The PDK used here is IHP SG13G2 with a modified .lib file: the timing, capacitance and power values were changed, while the .lef, .gds and wire RC files are unchanged. All results below are for the modified .lib, and differ from what the original PDK gives.

### src/rtl/ultrasonic_measd_if.sv
// Pin and result bundle between the range finder,
// the sensor pins and the consumer logic.
interface ultrasonic_measd_if;
  logic       trigger;
  logic       triggerEn;
  logic       sTrigger;
  logic       sEcho;
  logic [7:0] meas;
  logic       measReady;

  modport master (
    output trigger,
    output triggerEn,
    output sEcho,
    input  sTrigger,
    input  meas,
    input  measReady
  );

  modport slave (
    input  trigger,
    input  triggerEn,
    input  sEcho,
    output sTrigger,
    output meas,
    output measReady
  );
endinterface

### src/rtl/ultrasonic_measd.sv
// HC-SR04 style range finder: trigger pulse out,
// echo width timed and converted to cm.
module ultrasonic_measd #(
  parameter int TRIG_CYCLES  = 2,
  parameter int TICKS_PER_CM = 6,
  parameter int ECHO_TIMEOUT = 3800
) (
  input logic clock,
  input logic reset,
  ultrasonic_measd_if.slave bus
);

  localparam int TCW = (TRIG_CYCLES > 1)
                     ? $clog2(TRIG_CYCLES) : 1;
  localparam int PW  = (TICKS_PER_CM > 1)
                     ? $clog2(TICKS_PER_CM) : 1;
  localparam int TOW = (ECHO_TIMEOUT > 1)
                     ? $clog2(ECHO_TIMEOUT) : 1;

  localparam logic [TCW-1:0] T_LAST = TCW'(TRIG_CYCLES - 1);
  localparam logic [PW-1:0]  P_LAST = PW'(TICKS_PER_CM - 1);
  localparam logic [TOW-1:0] O_LAST = TOW'(ECHO_TIMEOUT - 1);

  typedef enum logic [2:0] {
    IDLE, TRIG, WAIT_ECHO, MEASURE, DONE
  } state_t;

  state_t         state;
  logic           echo_q;
  logic           echo_s;
  logic [TCW-1:0] trig_cnt;
  logic [TOW-1:0] to_cnt;
  logic [PW-1:0]  presc;
  logic [7:0]     cm_cnt;
  logic [PW-1:0]  presc_nxt;
  logic [7:0]     cm_nxt;

  // One echo-high clock: prescaler step, cm count saturating at 255
  always_comb begin
    presc_nxt = presc + PW'(1);
    cm_nxt    = cm_cnt;
    if (presc == P_LAST) begin
      presc_nxt = '0;
      if (cm_cnt != 8'hFF)
        cm_nxt = cm_cnt + 8'd1;
    end
  end

  always_ff @(posedge clock) begin
    if (reset) begin
      state         <= IDLE;
      echo_q        <= 1'b0;
      echo_s        <= 1'b0;
      trig_cnt      <= '0;
      to_cnt        <= '0;
      presc         <= '0;
      cm_cnt        <= '0;
      bus.sTrigger  <= 1'b0;
      bus.meas      <= '0;
      bus.measReady <= 1'b0;
    end else begin
      echo_q <= bus.sEcho;
      echo_s <= echo_q;
      case (state)
        IDLE: begin
          bus.measReady <= 1'b0;
          if (bus.trigger && bus.triggerEn) begin
            state        <= TRIG;
            bus.sTrigger <= 1'b1;
            trig_cnt     <= '0;
            to_cnt       <= '0;
            presc        <= '0;
            cm_cnt       <= '0;
          end
        end
        TRIG: begin
          trig_cnt <= trig_cnt + TCW'(1);
          if (trig_cnt == T_LAST) begin
            bus.sTrigger <= 1'b0;
            to_cnt       <= '0;
            state        <= WAIT_ECHO;
          end
        end
        WAIT_ECHO: begin
          // The clock that sees the rising edge is already echo time
          if (echo_s) begin
            presc  <= presc_nxt;
            cm_cnt <= cm_nxt;
            to_cnt <= '0;
            state  <= MEASURE;
          end else if (to_cnt == O_LAST) begin
            bus.meas      <= 8'hFF;
            bus.measReady <= 1'b1;
            state         <= DONE;
          end else begin
            to_cnt <= to_cnt + TOW'(1);
          end
        end
        MEASURE: begin
          if (!echo_s) begin
            bus.meas      <= cm_cnt;
            bus.measReady <= 1'b1;
            state         <= DONE;
          end else if (to_cnt == O_LAST) begin
            bus.meas      <= 8'hFF;
            bus.measReady <= 1'b1;
            state         <= DONE;
          end else begin
            presc  <= presc_nxt;
            cm_cnt <= cm_nxt;
            to_cnt <= to_cnt + TOW'(1);
          end
        end
        DONE: begin
          bus.measReady <= 1'b0;
          state         <= IDLE;
        end
        default: state <= IDLE;
      endcase
    end
  end

endmodule

### src/flat_wrapper.sv
// flat-port wrapper written by rule: the top's interface ports become plain ports
module ultrasonic_measd_flat 
#(
  parameter int TRIG_CYCLES  = 2,
  parameter int TICKS_PER_CM = 6,
  parameter int ECHO_TIMEOUT = 3800
)
  (clock, reset, bus_trigger, bus_triggerEn, bus_sEcho, bus_sTrigger, bus_meas, bus_measReady);
  ultrasonic_measd_if bus_i ();
  input logic clock;
  input logic reset;
  input wire logic [$bits(bus_i.trigger)-1:0] bus_trigger;
  input wire logic [$bits(bus_i.triggerEn)-1:0] bus_triggerEn;
  input wire logic [$bits(bus_i.sEcho)-1:0] bus_sEcho;
  output wire logic [$bits(bus_i.sTrigger)-1:0] bus_sTrigger;
  output wire logic [$bits(bus_i.meas)-1:0] bus_meas;
  output wire logic [$bits(bus_i.measReady)-1:0] bus_measReady;
  assign bus_i.trigger = bus_trigger;
  assign bus_i.triggerEn = bus_triggerEn;
  assign bus_i.sEcho = bus_sEcho;
  assign bus_sTrigger = bus_i.sTrigger;
  assign bus_meas = bus_i.meas;
  assign bus_measReady = bus_i.measReady;
  ultrasonic_measd #(.TRIG_CYCLES(TRIG_CYCLES), .TICKS_PER_CM(TICKS_PER_CM), .ECHO_TIMEOUT(ECHO_TIMEOUT)) u_core (.clock(clock), .reset(reset), .bus(bus_i));
endmodule
### config.mk
export PLATFORM = ihp-sg13g2
export DESIGN_NAME = ultrasonic_measd_flat
export DESIGN_NICKNAME = d
export VERILOG_FILES = /design/src/rtl/ultrasonic_measd_if.sv /design/src/rtl/ultrasonic_measd.sv /design/src/flat_wrapper.sv
export SDC_FILE = /design/constraint.sdc
export NUM_CORES = 1
export LEC_CHECK = 0
export ABC_CLOCK_PERIOD_IN_PS = 930
export BUFFER_PORTS_ARGS = -buffer_cell sg13g2_buf_4
export CORE_ASPECT_RATIO = 1.4
export CORE_MARGIN = 25
export CORE_UTILIZATION = 48
export DETAILED_ROUTE_END_ITERATION = 10
export LIB_FILES = /design/modified/sg13g2_stdcell_typ_1p20V_25C.lib
export PLACE_DENSITY = 0.79
export SLEW_MARGIN = 40
export SYNTH_ARGS = -nofsm -noshare
export SYNTH_HDL_FRONTEND = slang
export SYNTH_SLANG_ARGS = --single-unit
### constraint.sdc
create_clock -name clock -period 0.93 [get_ports clock]
set_input_delay 0.0465 -clock clock [delete_from_list [all_inputs] [get_ports clock]]
set_output_delay 0.0465 -clock clock [all_outputs]
set_load 0.05 [all_outputs]
### ihp-sg13g2_excerpts/config.mk
# Excerpt of ihp-sg13g2/config.mk
# The design's config.mk overrides what is set with ?=.
export DONT_USE_CELLS += \
sg13g2_lgcp_1 \
sg13g2_sighold \
sg13g2_slgcp_1 \
sg13g2_dfrbp_2
export CORE_MARGIN ?= 17.5
export PLACE_DENSITY ?= 0.65
export MIN_ROUTING_LAYER    ?= Metal2
export MAX_ROUTING_LAYER    ?= Metal5
### ihp-sg13g2_excerpts/tech.lef
# Excerpt of ihp-sg13g2/lef/sg13g2_tech.lef
LAYER Metal1
  TYPE ROUTING ;
  DIRECTION HORIZONTAL ;
  PITCH 0.42 ;
  WIDTH 0.16 ;
END Metal1
LAYER Metal2
  TYPE ROUTING ;
  DIRECTION VERTICAL ;
  PITCH 0.48 ;
  WIDTH 0.20 ;
END Metal2
LAYER Metal3
  TYPE ROUTING ;
  DIRECTION HORIZONTAL ;
  PITCH 0.42 ;
  WIDTH 0.20 ;
END Metal3
LAYER Metal4
  TYPE ROUTING ;
  DIRECTION VERTICAL ;
  PITCH 0.48 ;
  WIDTH 0.20 ;
END Metal4
LAYER Metal5
  TYPE ROUTING ;
  DIRECTION HORIZONTAL ;
  PITCH 0.42 ;
  WIDTH 0.20 ;
END Metal5
# Excerpt of ihp-sg13g2/lef/sg13g2_stdcell.lef
SITE CoreSite
  CLASS CORE ;
  SIZE 0.48 BY 3.78 ;
END CoreSite
### ihp-sg13g2_excerpts/setRC.tcl
# Excerpt of ihp-sg13g2/setRC.tcl
# kohm/um and pF/um, for estimates until the routed wires are extracted.
set_layer_rc -layer Metal2 -resistance 2.53519E-03 -capacitance 1.69121E-04
set_layer_rc -layer Metal3 -resistance 1.54329E-03 -capacitance 1.82832E-04
set_layer_rc -layer Metal4 -resistance 6.31424E-04 -capacitance 1.66454E-04
set_layer_rc -layer Metal5 -resistance 6.84051E-04 -capacitance 8.57431E-05
set_wire_rc -signal -resistance 2.07259E-03 -capacitance 1.73072E-04
set_wire_rc -clock -resistance 2.48603E-03 -capacitance 1.44812E-04
### ihp-sg13g2_excerpts/modified/cells.lib
/* modified .lib (not the original values) */
/* An excerpt, not the whole library; the values are the modified ones that the flow read. It holds,
   for a selection of cell families, the type with the most total area after synthesis (run 1). It
   also covers part of the worst setup path after layout (run 1). Some of that path's arcs have
   their delay table, with only the index points near the path's slews and loads. Where several
   tables fit an arc's edges, the slowest sets its delay; tables that set no delay on this path are
   left out. The other tables are samples, cut to their first index points. Everything else is left
   out. */
/* /design/modified/sg13g2_stdcell_typ_1p20V_25C.lib (modified) */
library (sg13g2_stdcell_typ_1p20V_25C) {
  delay_model : table_lookup;
  capacitive_load_unit (1,pf);
  leakage_power_unit : "1pW";
  time_unit : "1ns";
  voltage_unit : "1V";
  nom_voltage : 1.2;
  power_lut_template (POWER_7x7ds1) {
    variable_1 : input_transition_time;
    variable_2 : total_output_net_capacitance;
  }
  lu_table_template (TIMING_DELAY_7x7ds1) {
    variable_1 : input_net_transition;
    variable_2 : total_output_net_capacitance;
  }
  power_lut_template (passive_POWER_7x1ds1) {
    variable_1 : input_transition_time;
  }
  cell (sg13g2_a21oi_1) {
    area : 9.072;
    cell_leakage_power : 112.187;
    pin (Y) {
      direction : "output";
      function : "!((A1*A2)+B1)";
      max_capacitance : 0.3;
      internal_power () {
        related_pin : "B1";
        rise_power (POWER_7x7ds1) {
          index_1 ("0.0186, 0.0966");
          index_2 ("0.001, 0.0234");
          values ( \
            "0.00167563, 0.00200996", \
            "0.00163122, 0.00182401" \
          );
        }
      }
    }
    pin (A1) {
      direction : "input";
      capacitance : 0.00334545;
    }
    pin (A2) {
      direction : "input";
      capacitance : 0.00338493;
    }
    pin (B1) {
      direction : "input";
      capacitance : 0.0031949;
    }
  }
  cell (sg13g2_a221oi_1) {
    area : 14.5152;
    pin (Y) {
      direction : "output";
      function : "!((A1*A2)+(B1*B2)+C1)";
      max_capacitance : 0.3;
      timing () {
        related_pin : "B1";
        timing_sense : negative_unate;
        timing_type : combinational;
        when : "(A1 * !A2 * B2 * !C1)";
        cell_rise (TIMING_DELAY_7x7ds1) {
          index_1 ("0.0186, 0.0966, 0.174");
          index_2 ("0.001, 0.0234, 0.039");
          values ( \
            "0.0868464, 0.269571, 0.394746", \
            "0.111116, 0.296615, 0.422333", \
            "0.128843, 0.320244, 0.446279" \
          );
        }
      }
    }
    pin (A1) {
      direction : "input";
      capacitance : 0.00329287;
    }
    pin (A2) {
      direction : "input";
      capacitance : 0.00333274;
    }
    pin (B1) {
      direction : "input";
      capacitance : 0.00324623;
    }
    pin (B2) {
      direction : "input";
      capacitance : 0.00335285;
    }
    pin (C1) {
      direction : "input";
      capacitance : 0.00317005;
    }
  }
  cell (sg13g2_and3_1) {
    area : 12.7008;
    cell_leakage_power : 109.996;
    pin (X) {
      direction : "output";
      function : "(A*B*C)";
      max_capacitance : 0.3;
      timing () {
        related_pin : "A";
        timing_sense : positive_unate;
        timing_type : combinational;
        cell_rise (TIMING_DELAY_7x7ds1) {
          index_1 ("0.0186, 0.0966");
          index_2 ("0.001, 0.0234");
          values ( \
            "0.0683243, 0.125786", \
            "0.092492, 0.150342" \
          );
        }
      }
    }
    pin (A) {
      direction : "input";
      capacitance : 0.00304286;
    }
    pin (B) {
      direction : "input";
      capacitance : 0.00301729;
    }
    pin (C) {
      direction : "input";
      capacitance : 0.00302698;
    }
  }
  cell (sg13g2_buf_1) {
    area : 7.2576;
    cell_leakage_power : 81.6346;
    pin (X) {
      direction : "output";
      function : "A";
      max_capacitance : 0.3;
    }
    pin (A) {
      direction : "input";
      capacitance : 0.00244446;
    }
  }
  cell (sg13g2_buf_2) {
    area : 9.072;
    pin (X) {
      direction : "output";
      function : "A";
      max_capacitance : 0.6;
      timing () {
        related_pin : "A";
        timing_sense : positive_unate;
        timing_type : combinational;
        cell_rise (TIMING_DELAY_7x7ds1) {
          index_1 ("0.0186, 0.0966, 0.174");
          index_2 ("0.001, 0.0468, 0.078");
          values ( \
            "0.0493401, 0.111058, 0.149571", \
            "0.0822874, 0.144956, 0.183427", \
            "0.103605, 0.167578, 0.206107" \
          );
        }
      }
    }
    pin (A) {
      direction : "input";
      capacitance : 0.0028288;
    }
  }
  cell (sg13g2_dfrbpq_1) {
    area : 48.9888;
    cell_leakage_power : 556.462;
    pin (Q) {
      direction : "output";
      function : "IQ";
      max_capacitance : 0.3;
      timing () {
        related_pin : "CLK";
        timing_sense : non_unate;
        timing_type : rising_edge;
        cell_fall (TIMING_DELAY_7x7ds1) {
          index_1 ("0.0186, 0.0966, 0.174");
          index_2 ("0.001, 0.0234");
          values ( \
            "0.0894853, 0.121288", \
            "0.111299, 0.143175", \
            "0.125963, 0.157822" \
          );
        }
      }
    }
    pin (CLK) {
      direction : "input";
      capacitance : 0.00351749;
      internal_power () {
        rise_power (passive_POWER_7x1ds1) {
          index_1 ("0.0186, 0.0966");
          values ( \
            "0.0141399, 0.0136454" \
          );
        }
      }
    }
    pin (D) {
      direction : "input";
      capacitance : 0.00180292;
    }
    pin (RESET_B) {
      direction : "input";
      capacitance : 0.00646006;
    }
    ff (IQ,IQN) {
      clear : "RESET_B'";
      clocked_on : "CLK";
      next_state : "D";
    }
  }
  cell (sg13g2_inv_1) {
    area : 5.4432;
    cell_leakage_power : 84.4243;
    pin (Y) {
      direction : "output";
      function : "!(A)";
      max_capacitance : 0.3;
      timing () {
        related_pin : "A";
        timing_sense : negative_unate;
        timing_type : combinational;
        cell_rise (TIMING_DELAY_7x7ds1) {
          index_1 ("0.0186, 0.0966, 0.174");
          index_2 ("0.001, 0.0234, 0.039");
          values ( \
            "0.0121332, 0.0500892, 0.0756008", \
            "0.0235017, 0.0751536, 0.101682", \
            "0.029181, 0.0950077, 0.12463" \
          );
        }
      }
    }
    pin (A) {
      direction : "input";
      capacitance : 0.00306817;
    }
  }
  cell (sg13g2_mux2_1) {
    area : 18.144;
    cell_leakage_power : 283.29;
    pin (X) {
      direction : "output";
      function : "(!S*A0)+(S*A1)";
      max_capacitance : 0.3;
      timing () {
        related_pin : "A0";
        timing_sense : positive_unate;
        timing_type : combinational;
        cell_rise (TIMING_DELAY_7x7ds1) {
          index_1 ("0.0186, 0.0966");
          index_2 ("0.001, 0.0234, 0.039");
          values ( \
            "0.0458799, 0.0868911, 0.112669", \
            "0.0665036, 0.107708, 0.133542" \
          );
        }
      }
    }
    pin (A0) {
      direction : "input";
      capacitance : 0.0040318;
    }
    pin (A1) {
      direction : "input";
      capacitance : 0.00418268;
    }
    pin (S) {
      direction : "input";
      capacitance : 0.00732295;
    }
  }
  cell (sg13g2_nand2_1) {
    area : 7.2576;
    cell_leakage_power : 60.1217;
    pin (Y) {
      direction : "output";
      function : "!(A*B)";
      max_capacitance : 0.3;
    }
    pin (A) {
      direction : "input";
      capacitance : 0.00363627;
    }
    pin (B) {
      direction : "input";
      capacitance : 0.00375243;
    }
  }
  cell (sg13g2_nand3_1) {
    area : 9.072;
    pin (Y) {
      direction : "output";
      function : "!(A*B*C)";
      max_capacitance : 0.3;
      timing () {
        related_pin : "B";
        timing_sense : negative_unate;
        timing_type : combinational;
        cell_fall (TIMING_DELAY_7x7ds1) {
          index_1 ("0.0186, 0.0966");
          index_2 ("0.001, 0.0234, 0.039");
          values ( \
            "0.0522485, 0.18487, 0.276011", \
            "0.0777149, 0.218604, 0.310204" \
          );
        }
      }
    }
    pin (A) {
      direction : "input";
      capacitance : 0.00362851;
    }
    pin (B) {
      direction : "input";
      capacitance : 0.00379196;
    }
    pin (C) {
      direction : "input";
      capacitance : 0.00375375;
    }
  }
  cell (sg13g2_nor2_1) {
    area : 7.2576;
    cell_leakage_power : 73.8019;
    pin (Y) {
      direction : "output";
      function : "!(A+B)";
      max_capacitance : 0.3;
    }
    pin (A) {
      direction : "input";
      capacitance : 0.0035576;
    }
    pin (B) {
      direction : "input";
      capacitance : 0.0034153;
    }
  }
  cell (sg13g2_nor3_1) {
    area : 9.072;
    pin (Y) {
      direction : "output";
      function : "!(A+B+C)";
      max_capacitance : 0.3;
      timing () {
        related_pin : "C";
        timing_sense : negative_unate;
        timing_type : combinational;
        cell_fall (TIMING_DELAY_7x7ds1) {
          index_1 ("0.0966, 0.174");
          index_2 ("0.001, 0.0234, 0.039");
          values ( \
            "0.0512173, 0.128998, 0.168131", \
            "0.0645951, 0.16609, 0.21205" \
          );
        }
      }
    }
    pin (A) {
      direction : "input";
      capacitance : 0.00352285;
    }
    pin (B) {
      direction : "input";
      capacitance : 0.00353604;
    }
    pin (C) {
      direction : "input";
      capacitance : 0.00339155;
    }
  }
  cell (sg13g2_o21ai_1) {
    area : 9.072;
    cell_leakage_power : 181.095;
    pin (Y) {
      direction : "output";
      function : "!((A1+A2)*B1)";
      max_capacitance : 0.3;
      timing () {
        related_pin : "A1";
        timing_sense : negative_unate;
        timing_type : combinational;
        cell_rise (TIMING_DELAY_7x7ds1) {
          index_1 ("0.0186, 0.0966, 0.174");
          index_2 ("0.001, 0.0234, 0.039");
          values ( \
            "0.0701836, 0.234808, 0.347533", \
            "0.100116, 0.268834, 0.381856", \
            "0.119578, 0.297953, 0.411389" \
          );
        }
      }
      internal_power () {
        related_pin : "B1";
        rise_power (POWER_7x7ds1) {
          index_1 ("0.0186, 0.0966, 0.174");
          index_2 ("0.001, 0.0234");
          values ( \
            "0.00177792, 0.00231708", \
            "0.00161691, 0.00206929", \
            "0.00177258, 0.00191743" \
          );
        }
      }
    }
    pin (A1) {
      direction : "input";
      capacitance : 0.00340527;
    }
    pin (A2) {
      direction : "input";
      capacitance : 0.00337401;
    }
    pin (B1) {
      direction : "input";
      capacitance : 0.00324173;
    }
  }
  cell (sg13g2_or4_1) {
    area : 14.5152;
    cell_leakage_power : 117.904;
    pin (X) {
      direction : "output";
      function : "(A+B+C+D)";
      max_capacitance : 0.3;
      timing () {
        related_pin : "A";
        timing_sense : positive_unate;
        timing_type : combinational;
        cell_rise (TIMING_DELAY_7x7ds1) {
          index_1 ("0.0186, 0.0966, 0.174");
          index_2 ("0.001, 0.0234, 0.039");
          values ( \
            "0.071603, 0.145422, 0.192259", \
            "0.117268, 0.190925, 0.237777", \
            "0.148823, 0.223789, 0.270471" \
          );
        }
      }
    }
    pin (A) {
      direction : "input";
      capacitance : 0.00295015;
    }
    pin (B) {
      direction : "input";
      capacitance : 0.00284675;
    }
    pin (C) {
      direction : "input";
      capacitance : 0.0028094;
    }
    pin (D) {
      direction : "input";
      capacitance : 0.00271581;
    }
  }
  cell (sg13g2_tiehi) {
    area : 7.2576;
    cell_leakage_power : 71.4213;
    pin (L_HI) {
      direction : "output";
      function : "1";
    }
  }
}
# results with the modified .lib
* Yosys cells after proc, flatten, opt, wreduce, memory -nomap -nowiden
Cells that the tools add are included. Widths: inputs -> output; s select.
Storage, ports and cells: register bits after elaboration 39, input bits 5, output and inout port bits 10, logic and storage cells 80
Operators by class: add/subtract/negate cells 4, eq/ne operators 13, mux-type cells 38, reduce and logical (&&, ||, !) cells 15
Operators with widths (number):
- $mux 8 | 9
- $mux 12 | 5
- $pmux 12 s4 | 1
- $mux 3 | 10
- $pmux 8 s3 | 1
- $pmux 8 s2 | 1
- $add 12x1->12 const B | 1
- $eq 12x12->1 const B | 1
- $pmux 3 s4 | 1
- $pmux 3 s3 | 1
- $add 8x1->8 const B | 1
- $ne 2x1->1 const B | 4
- $ne 8x8->1 const B | 1
- $reduce_and 2->1 | 4
- $eq 3x2->1 const B | 2
- $eq 3x3->1 const B | 2
- $mux 1 | 6
- $reduce_bool 3->1 | 2
- $reduce_and 5->1 | 1
- $ne 2x2->1 const B | 2
- $pmux 1 s2 | 2
- $reduce_and 4->1 | 1
- $reduce_bool 2->1 | 2
- $reduce_bool 4->1 | 1
- 8 further kinds | 8

* Logic depth before layout (Yosys ltp)
Gate-level depths: netlist (run 1).
depth after elaboration 6, depth in mapped cells 6, mapped depth without buffers 5

* Worst setup path before layout (run 1)
No wires, ideal clock.
kind reg-to-reg, from register u_core.to_cnt[5], to register u_core.cm_cnt[0], library setup time 76 ps, data arrival time 939 ps, data required time 854 ps, setup slack -84 ps, cell stages (with the launch flop) 7, buffers on the path 1, clock period less this slack 1014 ps, cell sequence dfrbpq_1 > nand2b_2 > nor4_2 > a21o_1 > buf_8 > nand2_1 > o21ai_1
Between the ends: cells in the longest elaborated chain, start to end 3
Ends and longest elaborated chain:
- start, declared | line ultrasonic_measd.sv:32 | logic [TOW-1:0] to_cnt;
- start signal, assigned | line ultrasonic_measd.sv:96 | to_cnt <= to_cnt + TOW'(1);
- start signal, assigned | line ultrasonic_measd.sv:111 | to_cnt <= to_cnt + TOW'(1);
- $eq 12x12->1 | line ultrasonic_measd.sv:104 | end else if (to_cnt == O_LAST) begin
- $ne 2x2->1 (no line)
- $reduce_and 5->1 (no line)
- end signal, assigned | line ultrasonic_measd.sv:88 | cm_cnt <= cm_nxt;
- end signal, assigned | line ultrasonic_measd.sv:110 | cm_cnt <= cm_nxt;
- end, declared | line ultrasonic_measd.sv:34 | logic [7:0] cm_cnt;
Every way passes these cells. A chain may end at the register's enable or synchronous reset.

* Worst setup path in the final report (run 1)
from register u_core.to_cnt[5], to register u_core.state[1]
Between the ends: cells in the longest elaborated chain, start to end 4, elaborated cells on any way between the ends 5, classes of those cells eq/ne (1); mux (4)
Ends and longest elaborated chain:
- $eq 12x12->1 (*) | line ultrasonic_measd.sv:91, ultrasonic_measd.sv:104
- $mux 3 (*)
- $mux 3, on equally long branches
- $pmux 3 s4 (*)
- end signal, assigned | line ultrasonic_measd.sv:90 | state <= MEASURE;
- end signal, assigned | line ultrasonic_measd.sv:94 | state <= DONE;
- end signal, assigned | line ultrasonic_measd.sv:103 | state <= DONE;
- end, declared | line ultrasonic_measd.sv:28 | state_t state;
Mark *: on every way between the ends. The rest lies on a longest branch, timed or not.

* Cells and area after synthesis (run 1), for the excerpt's cell types
Instances and area:
- dfrbpq_1 | number 39, total area 1910.6 um2
- a21oi_1 | number 33, total area 299.4 um2
- o21ai_1 | number 23, total area 208.7 um2
- a221oi_1 | number 13, total area 188.7 um2
- inv_1 | number 29, total area 157.9 um2
- nor2_1 | number 15, total area 108.9 um2
- nand2_1 | number 14, total area 101.6 um2
- nand3_1 | number 10, total area 90.7 um2
- nor3_1 | number 9, total area 81.6 um2
- buf_1 | number 8, total area 58.1 um2
- and3_1 | number 4, total area 50.8 um2
- or4_1 | number 3, total area 43.5 um2
- mux2_1 | number 1, total area 18.1 um2
- tiehi | number 1, total area 7.3 um2
- types not in the excerpt (20) | number 58, total area 691.1 um2
- all cells | number 260, total area 4016.9 um2

* Slew, load and delay along the final worst setup path (run 1)
Loads are pin plus wire capacitance. Wire resistance can move a delay away from a plain table lookup.
Start of the path: kind reg-to-reg, launch clock arrival 0.1979 ns
Arc by arc:
- dfrbpq_1 | arc CLK->Q, transitions rise->fall, wire delay to the input 0.0000 ns, input transition 0.0408 ns, fanout 2, load 0.0068 pF, cell delay 0.1039 ns, output arrival 0.3018 ns
- nand2b_2 | arc A_N->Y, transitions fall->fall, wire delay to the input 0.0001 ns, input transition 0.0174 ns, fanout 2, load 0.0111 pF, cell delay 0.1044 ns, output arrival 0.4062 ns
- nor4_2 | arc B->Y, transitions fall->rise, wire delay to the input 0.0001 ns, input transition 0.0458 ns, fanout 1, load 0.0052 pF, cell delay 0.1516 ns, output arrival 0.5579 ns
- buf_2 | arc A->X, transitions rise->rise, wire delay to the input 0.0000 ns, input transition 0.1173 ns, fanout 4, load 0.0192 pF, cell delay 0.1128 ns, output arrival 0.6708 ns
- buf_2 | arc A->X, transitions rise->rise, wire delay to the input 0.0003 ns, input transition 0.0456 ns, fanout 5, load 0.0294 pF, cell delay 0.0991 ns, output arrival 0.7702 ns
- nand3_1 | arc B->Y, transitions rise->fall, wire delay to the input 0.0002 ns, input transition 0.0612 ns, fanout 1, load 0.0063 pF, cell delay 0.0987 ns, output arrival 0.8691 ns
- a221oi_1 | arc B1->Y, transitions fall->rise, wire delay to the input 0.0001 ns, input transition 0.0756 ns, fanout 1, load 0.0069 pF, cell delay 0.1531 ns, output arrival 1.0223 ns
- nor3_1 | arc C->Y, transitions rise->fall, wire delay to the input 0.0001 ns, input transition 0.1376 ns, fanout 1, load 0.0023 pF, cell delay 0.0634 ns, output arrival 1.0858 ns
End of the path: data arrival time 1.0858 ns, data required time 1.0624 ns, setup slack -0.0234 ns

# results with the modified .lib
==> flow_summary.yaml, run 1 <==
job:
  cap_violations: 0
yosys:
  synth_area_leader_cell: "dfrbpq_1"
  synth_most_common_cell: "dfrbpq_1"
  synth.cell_area_mm2: 0.004017
  syn_area_per_cell_um2: 15.45
  ys_ff_latch: 39
  syn_inst: 260
  synth_warnings: 1
  synth_seq_area_share_pct: 47.56
  synth_cell_types: 34
  yosys.area.top_type_share_pct: 47.56
  synthTopCellsByCount: "dfrbpq_1 (39), a21oi_1 (33), inv_1 (29), o21ai_1 (23), nor2_1 (15)"
  synth_area_leaders: "dfrbpq_1 (48%), a21oi_1 (7.5%), o21ai_1 (5.2%)"
  synth-main-ff-cell: "dfrbpq_1"
finish:
  final_layout_size_suffix_gt1_share_pct: 16.63
  nets: 403
  area_growth_pct: 33.51
  n_antenna_cell: 0
  final_util_pct: 65.98
detailed_routing:
  detail-route-antenna-nets: 0
  drtIter0Drc: 155
  wirelength_um: 7794
  drtPass1Iterations: 4
  num_vias: 2289
  wl_per_cell_um: 19.34
  drc: 0
  via_per_inst: 5.680
timing:
  post-route-period-util_pct: 102.5
  hold_slack_ns: 0.1788
  worst_slew_pin_slew_ns: 0.2303
  hold_viol_final: 0
  drv_fanout: 0
  post-route-min-period_ns: 0.9534
  setup_slack_ns: -0.02344
  setup-violations-final: 3
  skew_ns: 0.004990
  fmax_ghz: 1.049
  slew_headroom_pct: 90.81
  maxSlewViolCount: 0
  rsz0062_at_grt: "yes"
worst_setup_path:
  rrSetupSlack_ns: -0.02
  reg2regPathDepth: 7
  slowest_delay_ns: 0.15
  startpoint_type: "flop"
  reg2reg_to: "u_core.state[1]$_SDFFE_PP0P_"
  r2r_start: "u_core.to_cnt[5]$_SDFFE_PP0P_"
  required_ns: 1.06
  path_buf_inv: 2
  crit_chain: "nand2b_2 -> nor4_2 -> buf_2 -> buf_2 -> nand3_1 -> a221oi_1 -> nor3_1"
  path_common_cell: "buf_2"
  path_class: "reg -> reg"
  cp.arrival_ns: 1.09
  worst-path-max-fanout: 5
  path_delay_family: "simple AND/OR/NAND/NOR gates"
  slowest_stage: "nor4_2"
  end_kind: "flop"
clock_network:
  clockRootBuffer: "buf_4"
  cts_tree: "done"
  path_clk_slew_ns: 0.04
  clkSinkCount: 39
  cts_buffer_depth: 2
  clock_latency_ns: 0.20
  cts_inserted_buffers: 9
  htree_num_levels: 3
grt:
  grt_max_degree: 9
  grt_pass1_wl_um: 12880
  grt_usage_pct: 5.671
  grt_pass1_vias: 2174
  grt-ovfl-total: 0
  antenna_found_initial: 0
power:
  vdd_drop_max_uv: 5909
  p_clk_share_pct: 24.6
  pwr-share-comb_pct: 5.4
  power_density_mw_per_mm2: 783.3
  p_total_mw: 4.201
  power.leakage_nw: 219.7
  p_switching_uw: 598.7
  pwr-share-seq_pct: 70.0
  switching_share_pct: 14.25
  internal_power_mw: 3.602
floorplanning:
  io-pin-count: 15
  die_area_mm2: 0.02015
  start_util_pct: 49.42
  n_tap_cell: 0
  num_rows: 28
  design.core.area_mm2: 0.008129
  die_w_um: 127.3
  die_h_um: 158.2
status:
  status: "complete, but fails checks"
  failed_checks: "setup timing"
min_path:
  min_from: "bus_trigger"
  hold_path_end: "u_core.cm_cnt[7]$_SDFFE_PP0P_"
  hp-class: "in -> reg"
  min_path_cells: 4
place:
  numPortBuffers: 14
  dp_hpwl_um: 5961
  place.gp.congestion: 0.4691
worst min-delay path, delay by kind of cell:
| family | cells | cell delay [ns] |
|---|---|---|
| and+or+nand+nor | 2 | 0.19 |
| AOI/OAI and AO/OA | 1 | 0.07 |
| buffers and inverters | 1 | 0.06 |
power by group through the flow:
| stage | clock [mW] | combinational (mW) | sequential, mW |
|---|---|---|---|
| after floorplan | 0 | 0.120 | 2.98 |
| after global placement | 0 | 0.196 | 2.97 |
| after detailed placement | 0 | 0.198 | 2.98 |
| after CTS | 1.06 | 0.210 | 2.94 |
| after global routing | 1.13 | 0.249 | 2.94 |
| final | 1.03 | 0.227 | 2.94 |
worst max path at each step:
stage,startpoint,endpoint,slack (ns),cells past startpoint
6_report,u_core.to_cnt[5]$_SDFFE_PP0P_,u_core.state[1]$_SDFFE_PP0P_,-0.02,7
2_1_floorplan,u_core.to_cnt[8]$_SDFFE_PP0P_,u_core.presc[2]$_SDFFE_PP0P_,-0.06,6
3_3_place_gp,u_core.to_cnt[8]$_SDFFE_PP0P_,u_core.cm_cnt[7]$_SDFFE_PP0P_,-0.01,6
3_5_place_dp,u_core.to_cnt[8]$_SDFFE_PP0P_,u_core.cm_cnt[5]$_SDFFE_PP0P_,-0.03,6
4_1_cts,u_core.to_cnt[4]$_SDFFE_PP0P_,u_core.to_cnt[11]$_SDFFE_PP0P_,0.001,6
5_1_grt,u_core.to_cnt[5]$_SDFFE_PP0P_,u_core.bus.meas[2]$_SDFFE_PP0P_,-0.1,7
routing by layer:
layer | track usage, % | wire (um) | vias to the layer above
Metal3 | 7.495 | 2897 | 67
Metal4 | 0 | 357 | 4
Metal5 | 0 | 9 | -
Metal2 | 16.29 | 4529 | 1004
Metal1 | - | - | 1214
cell type report:
class                      count  area (um^2)
fill                         440         2765
timing repair buffer          99        910.8
multi-input combinational    181         1907
sequential                    39         1916
inverter                      29        157.9
tie                           39        283.0
clock buffer                  16        188.7
state kept, by name, summed over array words and instances, names as in the netlist:
register / cells
u_core.echo_q: 1
u_core.trig_cnt: 1
u_core.bus.meas: 8
u_core.presc: 3
u_core.bus.sTrigger: 1
u_core.state: 3
u_core.echo_s: 1
u_core.bus.measReady: 1
u_core.cm_cnt: 8
u_core.to_cnt: 12
cell usage in the layout, fill, tap and decap left out, drive strengths merged:
cell type	instances
a21o	3
a21oi	34
a221oi	13
a22oi	5
and2	6
and3	4
and4	4
buf	113
dfrbpq	39
dlygate4sd3	2
inv	29
mux2	1
nand2	14
nand2b	7
nand3	10
nand3b	8
nand4	9
nor2	16
nor2b	6
nor3	10
nor4	2
o21ai	23
or2	1
or3	1
or4	4
tiehi	39
kinds of logic after synthesis:
| family | after synthesis | share of synthesized area (%) |
|---|---|---|
| simple gates | 102 | 25.25 |
| compound gates | 78 | 20.01 |
| buf+inv | 39 | 6.550 |
| other cells | 1 | 0.1807 |
| flops | 39 | 47.56 |
| mux | 1 | 0.4517 |
stage by stage:
| step | setup TNS [ns] | setup WS, ns | instances | instance area (um^2) |
|---|---|---|---|---|
| 3_3_place_gp | -0.04060 | -0.01335 | 365 | 4910 |
| 6_report | -0.03712 | -0.02344 | 403 | 5363 |
| 2_1_floorplan | -0.9360 | -0.06172 | 298 | 4316 |
| 3_5_place_dp | -0.1790 | -0.03469 | 365 | 4910 |
| 4_1_cts | 0 | 0.001387 | 384 | 5164 |
| 5_1_grt | -1.448 | -0.09562 | 403 | 5363 |
repair_timing:
| action | CTS | global route |
|---|---|---|
| setup endpoints to repair | 21 | 35 |
| pin swaps | 1 | 30 |
| hold endpoints to repair | 2 | 0 |
| setup buffers | 1 | 19 |
| hold buffers | 2 | 0 |
| gates resized for setup | 5 | 18 |
Note: power is estimated with default switching activity, not from simulation.
==> inputs of run 2 (changes only) <==
Settings changed: SETUP_SLACK_MARGIN set to 0.4.
# results with the modified .lib
==> flow_summary.yaml, run 2 (synthesized netlist as in run 1, its figures left out) <==
status:
  status: "complete, but fails checks"
  failed_checks: "setup timing"
worst_setup_path:
  path_class: "reg -> reg"
  end_kind: "flop"
  worst-path-max-fanout: 3
  cp.arrival_ns: 1.11
  startpoint_type: "flop"
  startpoint: "u_core.echo_s$_SDFF_PP0_"
  r2r_start: "u_core.echo_s$_SDFF_PP0_"
  required_ns: 1.07
grt:
  grt_max_degree: 9
  antenna_found_initial: 0
  grt_usage_pct: 5.983
  grt-ovfl-total: 0
  grt_pass1_vias: 2160
  grt_pass1_wl_um: 13440
power:
  p_switching_uw: 610.6
  pwr-share-comb_pct: 6.0
  internal_power_mw: 3.620
  vdd_drop_max_uv: 9427
  power.leakage_nw: 220.4
  pwr-share-seq_pct: 69.5
  power_density_mw_per_mm2: 772.3
  switching_share_pct: 14.43
  p_clk_share_pct: 24.5
timing:
  fmax_ghz: 1.032
  maxSlewViolCount: 0
  drv_fanout: 0
  skew_ns: 0.005660
  hold_viol_final: 0
  rsz0062_at_grt: "yes"
  worst_slew_pin_slew_ns: 0.1844
  setup-violations-final: 9
  slew_headroom_pct: 92.65
  post-route-min-period_ns: 0.9689
  setup_slack_ns: -0.03891
  post-route-period-util_pct: 104.2
place:
  dp_hpwl_um: 6097
  numPortBuffers: 14
  postPlaceCellArea_mm2: 0.004883
  place.gp.congestion: 0.4634
  place_inst: 357
  dpl_worst_slack_ns: -0.04315
detailed_routing:
  wirelength_um: 8256
  via_per_inst: 5.897
  detail-route-antenna-nets: 0
  drc: 0
  wl_metal3_um: 2927
  drtIter0Drc: 241
  drtPass1Iterations: 4
  wl_metal4_um: 530
  wl_metal2_um: 4798
  num_vias: 2341
  wl_per_cell_um: 20.80
finish:
  largest_register: "u_core.to_cnt"
  final_cell_mix: "buf_1 (55), tiehi (39), dfrbpq_1 (31)"
  nets: 397
  largest_registers: "u_core.to_cnt x12, u_core.bus.meas x8, u_core.cm_cnt x8"
  final_common_cell: "buf_1"
  n_antenna_cell: 0
  fin_area_mm2: 0.005478
  largest_register_ffs: 12
  final_layout_size_suffix_gt1_share_pct: 22.92
  area_growth_pct: 36.36
  final_cells: 397
job:
  cap_violations: 0
floorplanning:
  die_h_um: 158.2
  start_util_pct: 49.42
  design.core.area_mm2: 0.008129
  num_rows: 28
  die_w_um: 127.3
  n_tap_cell: 0
  io-pin-count: 15
  die_area_mm2: 0.02015
clock_network:
  clockRootBuffer: "buf_4"
  path_clk_slew_ns: 0.04
  clkSinkCount: 39
  clock_latency_ns: 0.20
  cts_inserted_buffers: 9
  cts_tree: "done"
  cts_buffer_depth: 2
  htree_num_levels: 3
min_path:
  hp-class: "in -> reg"
  min_from: "reset"
## run 2: changes by cell type in the layout (fill, tap and decap cells not counted), moves of 2 or more
| cell | delta |
|---|---|
| buf_4 | +3 |
| dfrbpq_1 | -5 |
| dfrbpq_2 | +5 |
| buf_8 | +5 |
| nor2_2 | +3 |
| nor2_1 | -3 |
| buf_1 | -16 |
| buf_2 | +2 |
## run 2: timing repair
action / 4_1_cts / 5_1_grt
setup endpoints to repair: 37 / 37
setup buffers: 15 / 7
resized for setup: 24 / 14
hold buffers: 2 / 0
pin swaps: 26 / 21
hold endpoints to repair: 2 / 0
## run 2: path summary, 6_finish.rpt
kind | end | slack [ns] | depth (start not counted)
max | u_core.to_cnt[2]$_SDFFE_PP0P_ | -0.04 | 8
max reg2reg | u_core.to_cnt[2]$_SDFFE_PP0P_ | -0.04 | 8
min reg2reg | u_core.echo_s$_SDFF_PP0_ | 0.19 | 1
min | u_core.presc[1]$_SDFFE_PP0P_ | 0.007 | 2
## run 2: stage by stage
stage / utilization [%] / hold WS [ns] / power [mW] / TNS, ns
after floorplan: - / 0.1263 / 3.111 / -0.8419
after global placement: 60.07 / 0.1740 / 3.170 / -0.1192
after detailed placement: 60.07 / 0.1827 / 3.173 / -0.5361
after CTS: 65.78 / 0.002235 / 4.224 / 0
after global routing: 67.39 / 0.0008393 / 4.335 / -1.519
final: 67.39 / 0.006892 / 4.230 / -0.07844
## run 2: power groups by stage
stage,combinational (mW),clock (mW),sequential (mW)
floorplan,0.128,0,2.98
global placement,0.196,0,2.97
detailed placement,0.199,0,2.97
CTS,0.233,1.05,2.94
global route,0.276,1.12,2.94
finish,0.252,1.04,2.94
## run 2: worst max-delay path, cell delays in order (launching register included)
cell	delay [ns]
dfrbpq_1	0.12
buf_2	0.09
nand2_2	0.07
and3_2	0.10
or3_1	0.21
buf_1	0.08
buf_1	0.05
o21ai_1	0.08
and3_1	0.09
## run 2: cell type report
class / instances / area, um^2
fill: 409 / 2651
tie: 39 / 283.0
sequential: 39 / 1925
multi-input combinational: 181 / 1949
inverter: 29 / 157.9
timing repair buffer: 93 / 974.3
clock buffer: 16 / 188.7
## run 2: per-layer routing
| metal | vias to the layer above | part of all wire (%) | GRT usage (%) |
|---|---|---|---|
| Metal3 | 94 | 35 | 7.101 |
| Metal1 | 1205 | - | - |
| Metal4 | 0 | 6.4 | 0.1419 |
| Metal2 | 1042 | 58 | 18.11 |
| Metal5 | - | 0 | 0 |
